`config.mk`:
```
export PLATFORM = ihp-sg13g2
export DESIGN_NAME = puzzle_move_ctrl_flat
export DESIGN_NICKNAME = d
export VERILOG_FILES = /design/src/rtl/puzzle_move_ctrl_if.sv /design/src/rtl/puzzle_move_ctrl.sv /design/src/flat_wrapper.sv
export SDC_FILE = /design/constraint.sdc
export NUM_CORES = 1
export LEC_CHECK = 0
export BUFFER_PORTS_ARGS = -buffer_cell sg13g2_buf_1
export CAP_MARGIN = 20
export CORE_ASPECT_RATIO = 0.5
export CORE_MARGIN = 22
export CORE_UTILIZATION = 56
export DETAILED_ROUTE_END_ITERATION = 8
export HOLD_SLACK_MARGIN = 0.05
export PLACE_DENSITY = 0.79
export SYNTH_ARGS = -nofsm -noshare
export SYNTH_HDL_FRONTEND = slang
export SYNTH_SLANG_ARGS = --single-unit
```
`constraint.sdc`:
```
create_clock -name clk -period 2.15 [get_ports clk]
set_clock_uncertainty 0.05 [all_clocks]
set_input_delay 0.215 -clock clk [delete_from_list [all_inputs] [get_ports clk]]
set_output_delay 0.215 -clock clk [all_outputs]
set_load 0.02 [all_outputs]
```
`src/rtl/puzzle_move_ctrl_if.sv`:
```
// Button, frame-timing and board-state signals between the sliding-puzzle controller and its environment.
// slave is the controller side; master drives buttons/requests and observes the board.
interface puzzle_move_ctrl_if;
    logic         btn_up;
    logic         btn_down;
    logic         btn_left;
    logic         btn_right;
    logic         btn_center;
    logic         shuffle_req;
    logic         frame_tick;
    logic [124:0] board;
    logic [4:0]   cursor_pos;
    logic [4:0]   blank_pos;
    logic [15:0]  move_count;
    logic         solved;
    logic         busy;

    modport master (
        output btn_up, btn_down, btn_left, btn_right, btn_center, shuffle_req, frame_tick,
        input  board, cursor_pos, blank_pos, move_count, solved, busy
    );

    modport slave (
        input  btn_up, btn_down, btn_left, btn_right, btn_center, shuffle_req, frame_tick,
        output board, cursor_pos, blank_pos, move_count, solved, busy
    );
endinterface

```
`src/rtl/puzzle_move_ctrl.sv`:
```
// 5x5 sliding-puzzle controller: debounced buttons move a cursor or slide a tile into the blank, LFSR shuffle, solved scan.
// Latency: button event waits for frame_tick, 1-cycle APPLY, 25-cycle CHECK after a swap; shuffle takes SHUFFLE_MOVES+25 cycles.
// Backpressure: none; button events and shuffle requests arriving while busy are dropped, never queued.
module puzzle_move_ctrl #(
    parameter int DEBOUNCE_CYCLES = 500000,
    parameter int SHUFFLE_MOVES   = 200
) (
    input  logic                clk,
    input  logic                rst_n,
    puzzle_move_ctrl_if.slave   bus
);

    localparam int CW = $clog2(DEBOUNCE_CYCLES + 1);
    localparam int SW = $clog2(SHUFFLE_MOVES + 1);

    typedef enum logic [2:0] {
        IDLE,
        WAIT_FRAME,
        APPLY,
        CHECK,
        SHUFFLE
    } state_t;

    typedef enum logic [2:0] {
        ACT_NONE,
        ACT_UP,
        ACT_DOWN,
        ACT_LEFT,
        ACT_RIGHT,
        ACT_CENTER
    } act_t;

    // Bit order: 4 center, 3 up, 2 down, 1 left, 0 right
    logic [4:0]    btn_raw;
    logic [1:0]    sync [5];
    logic [CW-1:0] cnt  [5];
    logic [4:0]    evt;

    assign btn_raw = {bus.btn_center, bus.btn_up, bus.btn_down, bus.btn_left, bus.btn_right};

    // Counter saturates at DEBOUNCE_CYCLES so a held button fires once; a sampled low re-arms it.
    always_ff @(posedge clk or negedge rst_n) begin
        if (!rst_n) begin
            for (int b = 0; b < 5; b++) begin
                sync[b] <= 2'b00;
                cnt[b]  <= '0;
            end
            evt <= '0;
        end else begin
            for (int b = 0; b < 5; b++) begin
                sync[b] <= {sync[b][0], btn_raw[b]};
                if (!sync[b][1]) begin
                    cnt[b] <= '0;
                    evt[b] <= 1'b0;
                end else if (cnt[b] != CW'(DEBOUNCE_CYCLES)) begin
                    cnt[b] <= cnt[b] + 1'b1;
                    evt[b] <= (cnt[b] == CW'(DEBOUNCE_CYCLES - 1));
                end else begin
                    evt[b] <= 1'b0;
                end
            end
        end
    end

    act_t evt_act;

    always_comb begin
        evt_act = ACT_NONE;
        if (evt[4])      evt_act = ACT_CENTER;
        else if (evt[3]) evt_act = ACT_UP;
        else if (evt[2]) evt_act = ACT_DOWN;
        else if (evt[1]) evt_act = ACT_LEFT;
        else if (evt[0]) evt_act = ACT_RIGHT;
    end

    state_t        state;
    act_t          act;
    logic [4:0]    cells [25];
    logic [4:0]    cursor_q;
    logic [4:0]    blank_q;
    logic [15:0]   move_q;
    logic          solved_q;
    logic          busy_q;
    logic [SW-1:0] step;
    logic [4:0]    chk_idx;
    logic          chk_ok;
    logic [15:0]   lfsr;

    logic [2:0] cur_row, cur_col, blk_row, blk_col;
    logic       adjacent;

    assign cur_row = 3'(cursor_q / 5'd5);
    assign cur_col = 3'(cursor_q % 5'd5);
    assign blk_row = 3'(blank_q / 5'd5);
    assign blk_col = 3'(blank_q % 5'd5);

    assign adjacent = ((cur_row == blk_row) && ((cur_col == blk_col + 3'd1) || (blk_col == cur_col + 3'd1))) ||
                      ((cur_col == blk_col) && ((cur_row == blk_row + 3'd1) || (blk_row == cur_row + 3'd1)));

    // Shuffle step: LFSR[1:0] picks the neighbour the blank slides to; edge-illegal picks are wasted steps.
    logic       shf_legal;
    logic [4:0] shf_tgt;

    always_comb begin
        shf_legal = 1'b0;
        shf_tgt   = blank_q;
        case (lfsr[1:0])
            2'd0: if (blank_q >= 5'd5)  begin shf_legal = 1'b1; shf_tgt = blank_q - 5'd5; end
            2'd1: if (blank_q < 5'd20)  begin shf_legal = 1'b1; shf_tgt = blank_q + 5'd5; end
            2'd2: if (blk_col != 3'd0)  begin shf_legal = 1'b1; shf_tgt = blank_q - 5'd1; end
            default: if (blk_col != 3'd4) begin shf_legal = 1'b1; shf_tgt = blank_q + 5'd1; end
        endcase
    end

    logic [4:0] chk_exp;
    logic       chk_ok_n;

    assign chk_exp  = (chk_idx == 5'd24) ? 5'd0 : chk_idx + 5'd1;
    assign chk_ok_n = chk_ok && (cells[chk_idx] == chk_exp);

    always_ff @(posedge clk or negedge rst_n) begin
        if (!rst_n) begin
            state    <= IDLE;
            act      <= ACT_NONE;
            for (int i = 0; i < 25; i++) begin
                cells[i] <= (i < 24) ? 5'(i + 1) : 5'd0;
            end
            cursor_q <= 5'd0;
            blank_q  <= 5'd24;
            move_q   <= 16'd0;
            solved_q <= 1'b1;
            busy_q   <= 1'b0;
            step     <= '0;
            chk_idx  <= 5'd0;
            chk_ok   <= 1'b1;
            lfsr     <= 16'hACE1;
        end else begin
            lfsr <= {lfsr[14:0], lfsr[15] ^ lfsr[13] ^ lfsr[12] ^ lfsr[10]};

            case (state)
                IDLE: begin
                    if (bus.shuffle_req) begin
                        state    <= SHUFFLE;
                        busy_q   <= 1'b1;
                        solved_q <= 1'b0;
                        step     <= '0;
                    end else if (evt_act != ACT_NONE) begin
                        act    <= evt_act;
                        state  <= WAIT_FRAME;
                        busy_q <= 1'b1;
                    end
                end

                // Board/cursor only change after vertical blanking begins, so a frame never shows a half move.
                WAIT_FRAME: begin
                    if (bus.frame_tick) begin
                        state <= APPLY;
                    end
                end

                APPLY: begin
                    state  <= IDLE;
                    busy_q <= 1'b0;
                    case (act)
                        ACT_UP:    if (cursor_q >= 5'd5)  cursor_q <= cursor_q - 5'd5;
                        ACT_DOWN:  if (cursor_q < 5'd20)  cursor_q <= cursor_q + 5'd5;
                        ACT_LEFT:  if (cur_col != 3'd0)   cursor_q <= cursor_q - 5'd1;
                        ACT_RIGHT: if (cur_col != 3'd4)   cursor_q <= cursor_q + 5'd1;
                        ACT_CENTER: begin
                            if (adjacent) begin
                                cells[cursor_q] <= 5'd0;
                                cells[blank_q]  <= cells[cursor_q];
                                blank_q         <= cursor_q;
                                if (move_q != 16'hFFFF) begin
                                    move_q <= move_q + 16'd1;
                                end
                                solved_q <= 1'b0;
                                state    <= CHECK;
                                busy_q   <= 1'b1;
                                chk_idx  <= 5'd0;
                                chk_ok   <= 1'b1;
                            end
                        end
                        default: ;
                    endcase
                end

                CHECK: begin
                    if (chk_idx == 5'd24) begin
                        solved_q <= chk_ok_n;
                        state    <= IDLE;
                        busy_q   <= 1'b0;
                    end else begin
                        chk_idx <= chk_idx + 5'd1;
                        chk_ok  <= chk_ok_n;
                    end
                end

                SHUFFLE: begin
                    if (shf_legal) begin
                        cells[blank_q] <= cells[shf_tgt];
                        cells[shf_tgt] <= 5'd0;
                        blank_q        <= shf_tgt;
                    end
                    if (step == SW'(SHUFFLE_MOVES - 1)) begin
                        move_q   <= 16'd0;
                        cursor_q <= shf_legal ? shf_tgt : blank_q;
                        state    <= CHECK;
                        chk_idx  <= 5'd0;
                        chk_ok   <= 1'b1;
                    end else begin
                        step <= step + 1'b1;
                    end
                end

                default: begin
                    state  <= IDLE;
                    busy_q <= 1'b0;
                end
            endcase
        end
    end

    logic [124:0] board_flat;

    always_comb begin
        board_flat = '0;
        for (int i = 0; i < 25; i++) begin
            board_flat[5*i +: 5] = cells[i];
        end
    end

    assign bus.board      = board_flat;
    assign bus.cursor_pos = cursor_q;
    assign bus.blank_pos  = blank_q;
    assign bus.move_count = move_q;
    assign bus.solved     = solved_q;
    assign bus.busy       = busy_q;

endmodule
```
`src/flat_wrapper.sv`:
```
// flat-port wrapper written by rule: the top's interface ports become plain ports
module puzzle_move_ctrl_flat 
#(
    parameter int DEBOUNCE_CYCLES = 500000,
    parameter int SHUFFLE_MOVES   = 200
)
  (clk, rst_n, bus_btn_up, bus_btn_down, bus_btn_left, bus_btn_right, bus_btn_center, bus_shuffle_req, bus_frame_tick, bus_board, bus_cursor_pos, bus_blank_pos, bus_move_count, bus_solved, bus_busy);
  puzzle_move_ctrl_if bus_i ();
  input  logic clk;
  input  logic rst_n;
  input wire logic [$bits(bus_i.btn_up)-1:0] bus_btn_up;
  input wire logic [$bits(bus_i.btn_down)-1:0] bus_btn_down;
  input wire logic [$bits(bus_i.btn_left)-1:0] bus_btn_left;
  input wire logic [$bits(bus_i.btn_right)-1:0] bus_btn_right;
  input wire logic [$bits(bus_i.btn_center)-1:0] bus_btn_center;
  input wire logic [$bits(bus_i.shuffle_req)-1:0] bus_shuffle_req;
  input wire logic [$bits(bus_i.frame_tick)-1:0] bus_frame_tick;
  output wire logic [$bits(bus_i.board)-1:0] bus_board;
  output wire logic [$bits(bus_i.cursor_pos)-1:0] bus_cursor_pos;
  output wire logic [$bits(bus_i.blank_pos)-1:0] bus_blank_pos;
  output wire logic [$bits(bus_i.move_count)-1:0] bus_move_count;
  output wire logic [$bits(bus_i.solved)-1:0] bus_solved;
  output wire logic [$bits(bus_i.busy)-1:0] bus_busy;
  assign bus_i.btn_up = bus_btn_up;
  assign bus_i.btn_down = bus_btn_down;
  assign bus_i.btn_left = bus_btn_left;
  assign bus_i.btn_right = bus_btn_right;
  assign bus_i.btn_center = bus_btn_center;
  assign bus_i.shuffle_req = bus_shuffle_req;
  assign bus_i.frame_tick = bus_frame_tick;
  assign bus_board = bus_i.board;
  assign bus_cursor_pos = bus_i.cursor_pos;
  assign bus_blank_pos = bus_i.blank_pos;
  assign bus_move_count = bus_i.move_count;
  assign bus_solved = bus_i.solved;
  assign bus_busy = bus_i.busy;
  puzzle_move_ctrl #(.DEBOUNCE_CYCLES(DEBOUNCE_CYCLES), .SHUFFLE_MOVES(SHUFFLE_MOVES)) u_core (.clk(clk), .rst_n(rst_n), .bus(bus_i));
endmodule
```
## Word-level counts from Yosys, hierarchy flattened

Index checks and enable logic that the tools add are counted.

| storage, ports and cells | value |
|---|---|
| bits in writable memories | 0 |
| flip-flop bits (word level) | 299 |
| logic and storage cells | 283 |
| bits in latches | 0 |
| output and inout bits | 153 |
| memories | 0 |
| input port bits | 9 |
| bits in read-only memories | 0 |

| cells by class | value |
|---|---|
| divide/modulo/power cells | 4 |
| eq/ne operators | 54 |
| shift-type cells | 0 |
| reductions and logical operators | 29 |
| $lt $le $gt $ge | 11 |
| multiply operators | 0 |
| bitwise gates (word level) | 13 |
| add/sub/neg operators | 20 |
| multiplexer cells | 105 |

Operators with widths:

| operator | number |
|---|---|
| $mux W125 | 3 |
| $and A125 B125 Y125 | 2 |
| $bwmux W125 | 2 |
| $not A125 Y125 | 2 |
| $pmux W125 S2 | 1 |
| $mux W19 | 10 |
| $mux W5 | 26 |
| $add A19 B1 Y19 const B | 5 |
| $eq A19 B19 Y1 const B | 5 |
| $ne A19 B19 Y1 const B | 5 |
| $bmux W5 S5 | 3 |
| $demux W5 S5 | 3 |
| $mux W16 | 4 |
| $mux W3 | 11 |
| $pmux W16 S2 | 1 |
| $pmux W5 S3 | 2 |
| $mux W1 | 27 |
| $ge A6 B6 Y1 const B | 4 |
| $not A5 Y6 | 4 |
| $pmux W5 S2 | 2 |
| $pmux W5 S4 | 1 |
| $eq A3 B3 Y1 | 6 |
| $lt A6 B1 Y1 const B | 3 |
| $ne A2 B2 Y1 const B | 9 |
| 43 further kinds | 95 |

## Logic depth before layout (Yosys ltp)

Gate-level depths: netlist of the first run.

| logic depth | value |
|---|---|
| word-level depth | 13 |
| mapped depth | 19 |
| depth with buffers taken out | 10 |

## Worst setup path before layout of the first run

No wires, ideal clock.

| path | value |
|---|---|
| path kind | register to register |
| from | reg u_core.blank_q[1], in the netlist u_core.bus.blank_pos[1] |
| to | reg u_core.cells (netlist bit u_core.bus.board[50]) |
| stages on the path, launching flop included | 19 |
| arrival time | 2.007 ns |
| setup time | 0.138 ns |
| path buffers | 8 |
| clock period less this slack | 2.195 ns |
| data required time | 1.962 ns |
| setup slack | -0.045 ns |
| path through | dfrbpq_1 buf_16 buf_16 buf_8 nor2b_1 a21o_1 a221oi_1 or3_1 and3_2 buf_16 buf_16 mux2_1 a22oi_1 nand4_1 buf_4 or2_1 buf_4 buf_8 a221oi_1 |

| on the way | value |
|---|---|
| cells in the longest elaborated chain, start to end | 13 |
| elaborated cells between the ends (all ways) | 59 |
| classes of those cells | add/sub: 6; div: 2; order compare: 6; eq/ne: 9; mux: 23; bitwise: 4; reduce/logical: 9 |

RTL lines:

| item | RTL line | RTL |
|---|---|---|
| start: declaration | puzzle_move_ctrl.sv:80 | `logic [4:0] blank_q;` |
| start signal: assignment | puzzle_move_ctrl.sv:173 | `blank_q <= cursor_q;` |
| start signal: assignment | puzzle_move_ctrl.sv:203 | `blank_q <= shf_tgt;` |
| $mod A5 B3 Y5 | puzzle_move_ctrl.sv:95 | `assign blk_col = 3'(blank_q % 5'd5);` |
| $ne A3 B3 Y1 or $reduce_bool A3 Y1 (tied branches) | puzzle_move_ctrl.sv:111, puzzle_move_ctrl.sv:110 |  |
| $mux W5, on equally long branches | puzzle_move_ctrl.sv:111, puzzle_move_ctrl.sv:110 |  |
| $pmux W5 S3 | puzzle_move_ctrl.sv:107 | `case (lfsr[1:0])` |
| $not A5 Y6 (implied by the code) | puzzle_move_ctrl.sv:201, puzzle_move_ctrl.sv:202 |  |
| $ge A6 B6 Y1 (implied by the code) or $lt A6 B1 Y1 (tied branches) | puzzle_move_ctrl.sv:202 | `cells[shf_tgt] <= 5'd0;` |
| $logic_and A1 B1 Y1 (implied by the code) | puzzle_move_ctrl.sv:202 |  |
| $mux W5 (implied by the code) | puzzle_move_ctrl.sv:202 |  |
| $demux W5 S5 | puzzle_move_ctrl.sv:202 |  |
| $not A125 Y125 (no source line) | n/a |  |
| $and A125 B125 Y125 (no source line) | n/a |  |
| $mux W125 | puzzle_move_ctrl.sv:200 | `if (shf_legal) begin` |
| $pmux W125 S2 | puzzle_move_ctrl.sv:140 | `case (state)` |
| end signal: indexed assignment | puzzle_move_ctrl.sv:126 | `cells[i] <= (i < 24) ? 5'(i + 1) : 5'd0;` |
| end signal: indexed assignment | puzzle_move_ctrl.sv:172 | `cells[blank_q] <= cells[cursor_q];` |
| end signal: indexed assignment | puzzle_move_ctrl.sv:201 | `cells[blank_q] <= cells[shf_tgt];` |
| end: declaration | puzzle_move_ctrl.sv:78 | `logic [4:0] cells [25];` |

Several ways; a longest one is shown, not always the timed one. The select of a mux whose other input is x is not followed.
A chain may end at the register's enable or synchronous reset.

## Final worst setup path of the first run

| path | value |
|---|---|
| from | reg u_core.blank_q[1], in the netlist u_core.bus.blank_pos[1] |
| to | reg u_core.cells (netlist bit u_core.bus.board[77]) |

Same word-level chain as after synthesis.

==> results of run 1 <==
cell usage after synthesis, types with 2 or more instances:
master	count
dfrbpq_1	299
o21ai_1	227
nor2_1	197
buf_1	181
nand3_1	173
nand2_1	164
inv_1	132
a22oi_1	100
and2_1	94
buf_2	85
a21oi_1	83
mux4_1	79
a221oi_1	68
xnor2_1	64
mux2_1	57
nand2b_1	49
nor3_1	46
xor2_1	45
nor4_1	38
buf_4	37
a21o_1	35
nor2b_1	31
or2_1	30
buf_8	26
nand4_1	26
and3_1	24
and4_1	14
nand3b_1	11
buf_16	6
nor2_2	5
nor3_2	5
nor4_2	4
or4_1	4
inv_2	3
nand2_2	3
a21oi_2	2
or3_1	2
flip-flops by register name, summed over array words and instances, names as in the netlist, 3 cells and up:
name,count
u_core.evt,5
u_core.act,3
u_core.bus.cursor_pos,5
u_core.bus.board,125
u_core.sync,10
u_core.chk_idx,5
u_core.bus.move_count,16
u_core.lfsr,16
u_core.state,3
u_core.cnt,95
u_core.step,8
u_core.bus.blank_pos,5
per-stage QoR:
step,cells,cell area [µm²],power [mW]
final,2938,44100,25.2
after global routing,2938,44100,25.9
after CTS,2917,43700,24.4
after detailed placement,2830,40900,18.9
after global placement,2830,40900,18.8
after floorplan,2451,38100,15.7
area by class of cell:
class | instances | area share (%)
Clock buffer | 50 | 5.14
Multi-Input combinational cell | 1682 | 43.9
Inverter | 135 | 1.68
Timing Repair Buffer | 772 | 16.0
Sequential cell | 299 | 33.2
what timing repair did:
item | 4_1_cts | 5_1_grt
setup buffers | 32 | 22
hold buffers | 5 | 0
gates resized for setup | 54 | 62
endpoints found under the hold margin | 5 | 0
endpoints found under the setup margin | 154 | 158
pin swaps | 39 | 38
power by group through the flow:
stage / clock (mW) / sequential [mW] / combinational (mW)
2_1_floorplan: 0 / 8.68 / 6.99
3_3_place_gp: 0 / 8.79 / 9.98
3_5_place_dp: 0 / 8.80 / 10.1
4_1_cts: 5.11 / 8.76 / 10.5
5_1_grt: 5.34 / 8.82 / 11.7
6_report: 5.13 / 8.78 / 11.3
routing by layer:
| metal | part of all wire, % | track usage (%) |
|---|---|---|
| Metal5 | 2.0 | 0.766 |
| Metal4 | 13 | 2.85 |
| Metal3 | 41 | 21.0 |
| Metal2 | 44 | 33.6 |
critical path: stages (launching register included):
cell and delay, ns:
dfrbpq_2 0.22, buf_2 0.11, mux2_1 0.13, a21oi_1 0.07
a221oi_1 0.18, or3_1 0.16, buf_1 0.09, and3_2 0.24
buf_2 0.13, mux4_1 0.24, a22oi_1 0.16, nand4_1 0.17
a22oi_1 0.19, buf_4 0.18, o21ai_1 0.07
cell families after synthesis:
logic type,Yosys count,synth area share (%)
muxes,136,10.6
xor gates and xnor gates,109,4.16
AOI/OAI and AO/OA,515,14.1
buffers and inverters,470,11.2
and+or+nand+nor,922,21.5
DFF,299,38.5
worst max path at each step:
stage	startpoint	to	cells past startpoint
floorplan	u_core.bus.blank_pos[1]	u_core.bus.board[33]	16
global placement	u_core.bus.blank_pos[3]	u_core.bus.board[11]	14
detailed placement	u_core.bus.blank_pos[3]	u_core.bus.board[11]	14
CTS	u_core.bus.blank_pos[1]	u_core.bus.board[110]	14
global route	u_core.lfsr[0]	u_core.bus.board[120]	18
finish	u_core.bus.blank_pos[1]	u_core.bus.board[77]	14
==> flow_metrics.env, run 1 <==
export IMPL_status="finished with violations"
export IMPL_failed_checks="setup timing"
export IMPL_rr_endpoint="u_core.bus.board[77]"
export IMPL_route_detailed_drc=0
export IMPL_vias_per_cell=7.38
export IMPL_fin_util_pct=66.1
export IMPL_worstHoldStart="u_core.sync[6]"
export IMPL_wl_um=105000
export IMPL_clk_path_buf_depth=3
export IMPL_multi_input_area_um2=19400
export IMPL_hold_path_depth=0
export IMPL_syn_inst=2451
export IMPL_reg2reg_depth=14
export IMPL_setup_tns_ns=-37.47
export IMPL_port_buffers=161
export IMPL_leakagePower_nw=1750
export IMPL_ys_seq_area_share_pct=38.5
export IMPL_drive_gt1_share_pct=11.0
export IMPL_clock_fmax_ghz=0.399
export IMPL_numCtsBuffers=47
export IMPL_grt_pass1_vias=20700
export IMPL_syn_num_nets=2460
export IMPL_wl_per_cell_um=35.9
export IMPL_power_frac_seq_pct=34.9
export IMPL_initial_core_util_pct=57.0
export IMPL_setup_violations=149
export IMPL_p_sw_share_pct=33.3
export IMPL_start_kind="flop"
export IMPL_hold_path_class="reg -> reg"
export IMPL_vias=21700
export IMPL_globalRouteOverflowTotal=0
export IMPL_ys_warn_count=1
export IMPL_period_share_pct=117
export IMPL_cts_sink_count=299
export IMPL_layout_common_cells="567 x buf_1, 294 x dfrbpq_1, 227 x o21ai_1, 190 x nor2_1, 173 x nand3_1"
export IMPL_grt_util_all_layers_pct=14.1
export IMPL_clock_latency_ns=0.28
export IMPL_r2r_slack_ns=-0.36
export IMPL_p_comb_share_pct=44.7
export IMPL_syn_cell_area_um2=38000
export IMPL_drt_iter0_markers=2015
export IMPL_wl_metal3_um=43400
export IMPL_ios=162
export IMPL_rsz0062_at_grt="true"
export IMPL_core_um2=66800
export IMPL_slew_headroom_pct=82.0
export IMPL_fp_dieH_um=228
export IMPL_wl_metal4_um=13400
export IMPL_grt_pass1_wl_um=155000
export IMPL_worstMarginPinSlew_ns=0.451
export IMPL_power_share_clock_pct=20.4
export IMPL_final_nets=2946
export IMPL_cts_tree="built"
export IMPL_fill_cells=3071
export IMPL_core_rowCount=48
export IMPL_arrival_ns=2.61
export IMPL_maxCapViolations=0
export IMPL_tap_cells=0
export IMPL_yosysTopAreaCell="dfrbpq_1"
export IMPL_areaGrowthSynthToFinish_pct=16.0
export IMPL_gp_congestion=0.650
export IMPL_finalMaxSlewViolations=0
export IMPL_synth_seq_cells=299
export IMPL_drv_fanout=0
export IMPL_cts_root_buf="buf_16"
export IMPL_ys_flop_type="dfrbpq_1"
export IMPL_die_w_um=413
export IMPL_cp_max_fo=7
export IMPL_grt_start_max_net_pins=9
export IMPL_endpoint_kind="flop"
export IMPL_period_minus_slack_ns=2.51
export IMPL_p_per_area_nw_per_um2=571
export IMPL_critPathKind="reg -> reg"
export IMPL_post_dp_hpwl_um=82000
export IMPL_whs_endpoint="u_core.sync[7]"
export IMPL_antenna_cells=0
export IMPL_yosysUniqueCellTypes=39
export IMPL_synth_area_leaders="dfrbpq_1 38%, mux4_1 7.9%, o21ai_1 5.4%"
export IMPL_clk_pin_slew_ns=0.03
export IMPL_ff_latch_area_um2=14700
export IMPL_avgSynthCellArea_um2=15.5
export IMPL_holdWs_ns=0.139
export IMPL_cts_htree_levels=3
export IMPL_dr_pass1_iters=5
export IMPL_wl_metal2_um=46600
export IMPL_fp_dieArea_um2=94200
export IMPL_synth_top_cell_area_share_pct=38.5
export IMPL_ant_nets=0
export IMPL_internal_power_mw=16.8
export IMPL_layout_commonest_cell="buf_1"
export IMPL_place_ws_ns=-0.333
export IMPL_antenna_found_initial=0
export IMPL_finalWorstSetupSlack_ns=-0.358
export IMPL_r2r_start="u_core.bus.blank_pos[1]"
export IMPL_cp_required_ns=2.25
export IMPL_hold_viol=0
export IMPL_p_switching_mw=8.39
export IMPL_ir_drop_mv=20.7
(Power assumes the default switching activity.)
==> inputs of run 2 (changes only) <==
Settings changed: SKIP_LAST_GASP set to 1.
Clock period 2.15 ns to 2.3 ns, I/O delays scaled along.
==> run 2 against run 1 <==
  * The run still ends with setup timing unresolved
  * First-iteration DRC count up 18%
  * Combinational power down 4%
  * Sequential share of layout area hardly changed
  * Flip-flop and latch count is the same
  * Non-clock buffer count down 43
  * Die area is the same
==> flow_metrics.env, run 2 (synthesis gave the netlist of run 1 again) <==
export IMPL_final_nets=2903
export IMPL_grt_pass1_vias=20200
export IMPL_path_cells="buf_1 -> nor2b_2 -> a22oi_1 -> nand3_1 -> nand4_1 -> buf_1 -> and3_2 -> buf_8 -> buf_2 -> mux4_1 -> nand3_1 -> o21ai_1 -> buf_2 -> buf_8 -> o21ai_1 -> nand3_1"
export IMPL_globalRouteOverflowTotal=0
export IMPL_arrival_ns=2.58
export IMPL_hold_viol=0
export IMPL_core_rowCount=48
export IMPL_antenna_cells=0
export IMPL_cp_max_fo=8
export IMPL_drv_fanout=0
export IMPL_place_area_um2=40300
export IMPL_drive_gt1_share_pct=11.3
export IMPL_worstMarginPinSlew_ns=0.544
export IMPL_finalMaxSlewViolations=0
export IMPL_leakagePower_nw=1750
export IMPL_wl_um=105000
export IMPL_areaGrowthSynthToFinish_pct=15.9
export IMPL_largest_register_ffs=125
export IMPL_start_kind="flop"
export IMPL_critPathSlowestCell="mux4_1"
export IMPL_clk_path_buf_depth=3
export IMPL_wl_per_cell_um=36.2
export IMPL_vias=21600
export IMPL_clock_latency_ns=0.28
export IMPL_hold_path_class="reg -> reg"
export IMPL_gp_congestion=0.667
export IMPL_route_detailed_drc=0
export IMPL_use_metal3_pct=20.9
export IMPL_slew_headroom_pct=78.3
export IMPL_ir_drop_mv=18.2
export IMPL_ant_nets=0
export IMPL_cts_htree_levels=3
export IMPL_ios=162
export IMPL_cts_tree="built"
export IMPL_vias_per_cell=7.45
export IMPL_status="finished with violations"
export IMPL_endpoint_kind="flop"
export IMPL_multi_input_area_um2=19400
export IMPL_core_um2=66800
export IMPL_setup_violations=122
export IMPL_post_dp_hpwl_um=81100
export IMPL_critPathKind="reg -> reg"
export IMPL_dr_pass1_iters=7
export IMPL_drt_iter0_markers=2372
export IMPL_grt_util_all_layers_pct=14.0
export IMPL_fin_area_um2=44100
export IMPL_tap_cells=0
export IMPL_maxCapViolations=0
export IMPL_use_metal2_pct=32.8
export IMPL_clock_fmax_ghz=0.402
export IMPL_clk_pin_slew_ns=0.03
export IMPL_critical_path_top_delay_family="simple AND/OR/NAND/NOR gates"
export IMPL_ff_latch_area_um2=14700
export IMPL_cpPeakStageDelay_ns=0.24
export IMPL_grt_pass1_wl_um=153000
export IMPL_p_per_area_nw_per_um2=543
export IMPL_crit_buf_inv=6
export IMPL_fill_cells=3105
export IMPL_cts_root_buf="buf_16"
export IMPL_period_minus_slack_ns=2.49
export IMPL_initial_core_util_pct=57.0
export IMPL_fp_dieArea_um2=94200
export IMPL_rsz0062_at_grt="true"
export IMPL_grt_use_metal4_pct=2.99
export IMPL_numCtsBuffers=47
export IMPL_cts_sink_count=299
export IMPL_cp_required_ns=2.40
export IMPL_place_ws_ns=-0.166
export IMPL_grt_start_max_net_pins=9
export IMPL_fp_dieH_um=228
export IMPL_port_buffers=161
export IMPL_failed_checks="setup timing"
export IMPL_finalWorstSetupSlack_ns=-0.185
export IMPL_layout_commonest_cell="buf_1"
export IMPL_busiest_layer="Metal2"
export IMPL_period_share_pct=108
export IMPL_antenna_found_initial=0
export IMPL_layout_common_cells="515 x buf_1, 292 x dfrbpq_1, 227 x o21ai_1, 196 x nor2_1, 173 x nand3_1"
export IMPL_die_w_um=413
export IMPL_critPathMostFrequentCell="nand3_1"
run 2: changes by cell type in the layout (fill, tap and decap cells not counted), moves of 5 or more:
cell	delta
buf_1	-52
buf_2	+5
buf_4	-19
nor2_2	-6
nor2_1	+6
buf_8	+21
run 2: what timing repair did:
item	CTS	global route
setup buffers	40	40
hold buffers	5	0
hold endpoints to repair	5	0
endpoints found under the setup margin	139	152
gates resized for setup	70	71
pin swaps	46	97
run 2: per-layer routing:
| layer | wire length [µm] | vias up |
|---|---|---|
| Metal5 | 2640 | - |
| Metal1 | - | 9743 |
| Metal2 | 44900 | 9783 |
| Metal3 | 43100 | 1849 |
| Metal4 | 14100 | 200 |
run 2: area by class of cell:
type | instances | area share [%]
Sequential cell | 299 | 33.3
Inverter | 135 | 1.68
Timing Repair Buffer | 729 | 16.0
Multi-Input combinational cell | 1682 | 43.9
Clock buffer | 50 | 5.14
run 2: metrics by stage:
| step | setup TNS (ns) | hold slack [ns] | cells | utilization, % | power, mW |
|---|---|---|---|---|---|
| 2_1_floorplan | 0 | 0.134 | 2451 | - | 14.7 |
| 3_3_place_gp | -6.49 | 0.134 | 2764 | 60.4 | 17.5 |
| 3_5_place_dp | -10.86 | 0.134 | 2764 | 60.4 | 17.6 |
| 4_1_cts | -0.0104 | 0.139 | 2859 | 64.9 | 23.0 |
| 5_1_grt | -24.03 | 0.138 | 2895 | 66.0 | 24.6 |
| 6_report | -12.60 | 0.140 | 2895 | 66.0 | 23.9 |
run 2: path summary, 6_finish.rpt:
| check | slack (ns) | to | startpoint | depth (start not counted) |
|---|---|---|---|---|
| setup / recovery | -0.19 | u_core.bus.board[4] | u_core.bus.blank_pos[2] | 16 |
| hold / removal | 0.14 | u_core.lfsr[3] | u_core.lfsr[2] | 0 |
| setup reg to reg | -0.19 | u_core.bus.board[4] | u_core.bus.blank_pos[2] | 16 |
| max in group asynchronous | 1.09 | u_core.bus.board[57] | rst_n | 4 |
| min in group asynchronous | 0.52 | u_core.bus.board[51] | rst_n | 2 |
| hold reg to reg | 0.14 | u_core.lfsr[3] | u_core.lfsr[2] | 0 |
run 2: worst reg2reg max path: cells and delay by family, from the launching register on:
| kind | cells | stage delay (ns) |
|---|---|---|
| AND/OR/NAND/NOR | 6 | 0.75 |
| multiplexers | 1 | 0.24 |
| buffers and inverters | 6 | 0.71 |
| flip-flops | 1 | 0.23 |
| AO/OA/AOI/OAI | 3 | 0.38 |
run 2: where the power goes:
group	total, mW	switching (mW)	internal (mW)
clock network	4.81	1.64	3.16
registers	8.21	0.403	7.81
logic	10.9	5.76	5.14
==> inputs of run 3 (changes only) <==
--- a/config.mk
+++ b/config.mk
@@ -9,5 +9,6 @@
 export CAP_MARGIN = 20
-export CORE_ASPECT_RATIO = 0.5
+export CORE_ASPECT_RATIO = 1.75
 export CORE_MARGIN = 22
 export CORE_UTILIZATION = 56
+export CTS_BUF_LIST = sg13g2_buf_16
 export DETAILED_ROUTE_END_ITERATION = 8
==> constraint.sdc (replaced) <==
create_clock -name clk -period 2.3 [get_ports clk]
set_clock_uncertainty 0.05 [all_clocks]
set_input_delay 0.115 -clock clk [delete_from_list [all_inputs] [get_ports clk]]
set_output_delay 0.115 -clock clk [all_outputs]
set_load 0.02 [all_outputs]
==> run 3 against run 2 <==
  * The flow still finishes with violations (setup timing)
  * Sequential share of layout area down 0.17 points
  * Wire length up 11%
  * Die area is 0.52% lower
  * Power up 2.1%
  * Register-to-register slack got worse by 0.08 ns
  * Via count grew 5.7%
  * Clock-buffer cell count unchanged
  * Sequential power increased by 1%
  * Final area increased by 0.51%
  * Combinational power is 4% higher
  * Non-clock buffer count grew 21
  * Hold slack hardly changed
  * Critical path type unchanged
==> flow_metrics.env, run 3 (synthesis gave the netlist of run 1 again) <==
export IMPL_status="finished with violations"
export IMPL_failed_checks="setup timing"
export IMPL_crit_buf_inv=8
export IMPL_leakagePower_nw=1800
export IMPL_clk_pin_slew_ns=0.02
export IMPL_gp_congestion=0.660
export IMPL_antenna_cells=0
export IMPL_reg2reg_depth=18
export IMPL_vias=22800
export IMPL_ios=162
export IMPL_core_um2=67700
export IMPL_tap_cells=0
export IMPL_place_area_um2=40400
export IMPL_rsz0062_at_grt="true"
export IMPL_critical_path_top_delay_family="buffers and inverters"
export IMPL_slew_headroom_pct=77.4
export IMPL_cts_root_buf="buf_16"
export IMPL_die_w_um=241
export IMPL_finalWorstSetupSlack_ns=-0.261
export IMPL_period_share_pct=111
export IMPL_route_detailed_drc=0
export IMPL_fin_area_um2=44300
export IMPL_grt_pass1_vias=20300
export IMPL_critical_path_startpoint="u_core.bus.blank_pos[0]"
export IMPL_layout_common_cells="542 x buf_1, 293 x dfrbpq_1, 227 x o21ai_1, 191 x nor2_1, 173 x nand3_1"
export IMPL_grt_util_all_layers_pct=15.6
export IMPL_cp_depth=18
export IMPL_numCtsBuffers=47
export IMPL_post_dp_hpwl_um=91400
export IMPL_endpoint_kind="flop"
export IMPL_setup_violations=135
export IMPL_worstHoldStart="u_core.lfsr[8]"
export IMPL_largest_register_ffs=125
export IMPL_start_kind="flop"
export IMPL_core_rowCount=91
export IMPL_clock_latency_ns=0.28
export IMPL_cts_sink_count=299
export IMPL_grt_start_max_net_pins=9
export IMPL_initial_core_util_pct=56.2
export IMPL_clock_fmax_ghz=0.391
export IMPL_ir_drop_mv=15.0
export IMPL_port_buffers=161
export IMPL_maxCapViolations=0
export IMPL_fp_dieH_um=389
export IMPL_hold_path_class="reg -> reg"
export IMPL_grt_pass1_wl_um=163000
export IMPL_hold_viol=0
export IMPL_arrival_ns=2.66
export IMPL_period_minus_slack_ns=2.56
export IMPL_clk_path_buf_depth=3
export IMPL_globalRouteOverflowTotal=0
export IMPL_cts_tree="built"
export IMPL_place_ws_ns=-0.368
export IMPL_setup_tns_ns=-22.34
export IMPL_fp_dieArea_um2=93700
export IMPL_vias_per_cell=7.82
export IMPL_hold_path_depth=0
export IMPL_cp_required_ns=2.40
export IMPL_p_per_area_nw_per_um2=551
export IMPL_wl_per_cell_um=39.8
export IMPL_critPathKind="reg -> reg"
export IMPL_wl_um=116000
export IMPL_dr_pass1_iters=6
export IMPL_antenna_found_initial=0
export IMPL_final_nets=2924
export IMPL_worstMarginPinSlew_ns=0.567
export IMPL_cp_max_fo=7
export IMPL_finalMaxSlewViolations=0
export IMPL_drt_iter0_markers=2832
export IMPL_r2r_slack_ns=-0.26
export IMPL_drive_gt1_share_pct=11.5
export IMPL_cpPeakStageDelay_ns=0.23
export IMPL_drv_fanout=0
export IMPL_areaGrowthSynthToFinish_pct=16.4
export IMPL_critPathSlowestCell="dfrbpq_2"
export IMPL_ant_nets=0
export IMPL_cts_htree_levels=3
export IMPL_path_cells="buf_1 -> nor2b_2 -> a21oi_2 -> o21ai_1 -> nand4_1 -> buf_1 -> buf_1 -> and3_2 -> buf_8 -> buf_16 -> buf_8 -> mux2_1 -> a22oi_1 -> nand4_1 -> a22oi_1 -> buf_2 -> buf_8 -> o21ai_1"
export IMPL_r2r_start="u_core.bus.blank_pos[0]"
export IMPL_layout_commonest_cell="buf_1"
export IMPL_power_mw=24.4
[run 3: changes by cell type in the layout (fill, tap and decap cells not counted), sizes merged]
cell  before  now
buf      774  795
[run 3: path summary, 6_finish.rpt]
| check | end |
|---|---|
| max | u_core.bus.board[78] |
| min | u_core.lfsr[9] |
| max reg2reg | u_core.bus.board[78] |
| min reg2reg | u_core.lfsr[9] |
| max in group asynchronous | u_core.bus.board[105] |
| min in group asynchronous | u_core.cnt[83] |
[run 3: timing repair]
item | in CTS | in global routing
setup buffers | 44 | 51
hold buffers | 5 | 0
hold endpoints to repair | 5 | 0
pin swaps | 61 | 109
gates resized for setup | 76 | 75
setup endpoints to repair | 138 | 154
[run 3: worst reg2reg max path, stage by stage (launching register included)]
cell      delay (ns)
dfrbpq_2        0.23
buf_1           0.10
nor2b_2         0.19
a21oi_2         0.11
o21ai_1         0.07
nand4_1         0.21
buf_1           0.13
buf_1           0.07
and3_2          0.13
buf_8           0.11
buf_16          0.08
buf_8           0.07
mux2_1          0.12
a22oi_1         0.13
nand4_1         0.20
a22oi_1         0.15
buf_2           0.13
buf_8           0.10
o21ai_1         0.07
[run 3: layout make-up]
type / instances / area (µm²)
Multi-Input combinational cell: 1682 / 19400
Fill cell: 3163 / 23400
Inverter: 135 / 742
Clock buffer: 50 / 2270
Timing Repair Buffer: 750 / 7250
Sequential cell: 299 / 14700
[run 3: power by group]
group | switching [mW] | internal [mW] | total [mW]
combinational | 6.12 | 5.22 | 11.3
clock | 1.62 | 3.16 | 4.78
sequential | 0.482 | 7.81 | 8.29
total | 8.22 | 16.2 | 24.4
[run 3: through the flow]
stage | hold WS [ns] | instances | util (%)
finish | 0.140 | 2916 | 65.5
global route | 0.143 | 2916 | 65.5
CTS | 0.107 | 2870 | 64.2
detailed placement | 0.134 | 2772 | 59.7
global placement | 0.134 | 2772 | 59.7
floorplan | 0.0972 | 2451 | -
[run 3: routing by layer]
| metal | wire (µm) | share of wire, % | global-route usage [%] | up-vias |
|---|---|---|---|---|
| Metal2 | 47600 | 41 | 38.1 | 10400 |
| Metal3 | 41700 | 36 | 19.6 | 2415 |
| Metal4 | 25700 | 22 | 7.26 | 236 |
| Metal1 | - | - | - | 9791 |
| Metal5 | 1050 | 0.90 | 0.0921 | - |
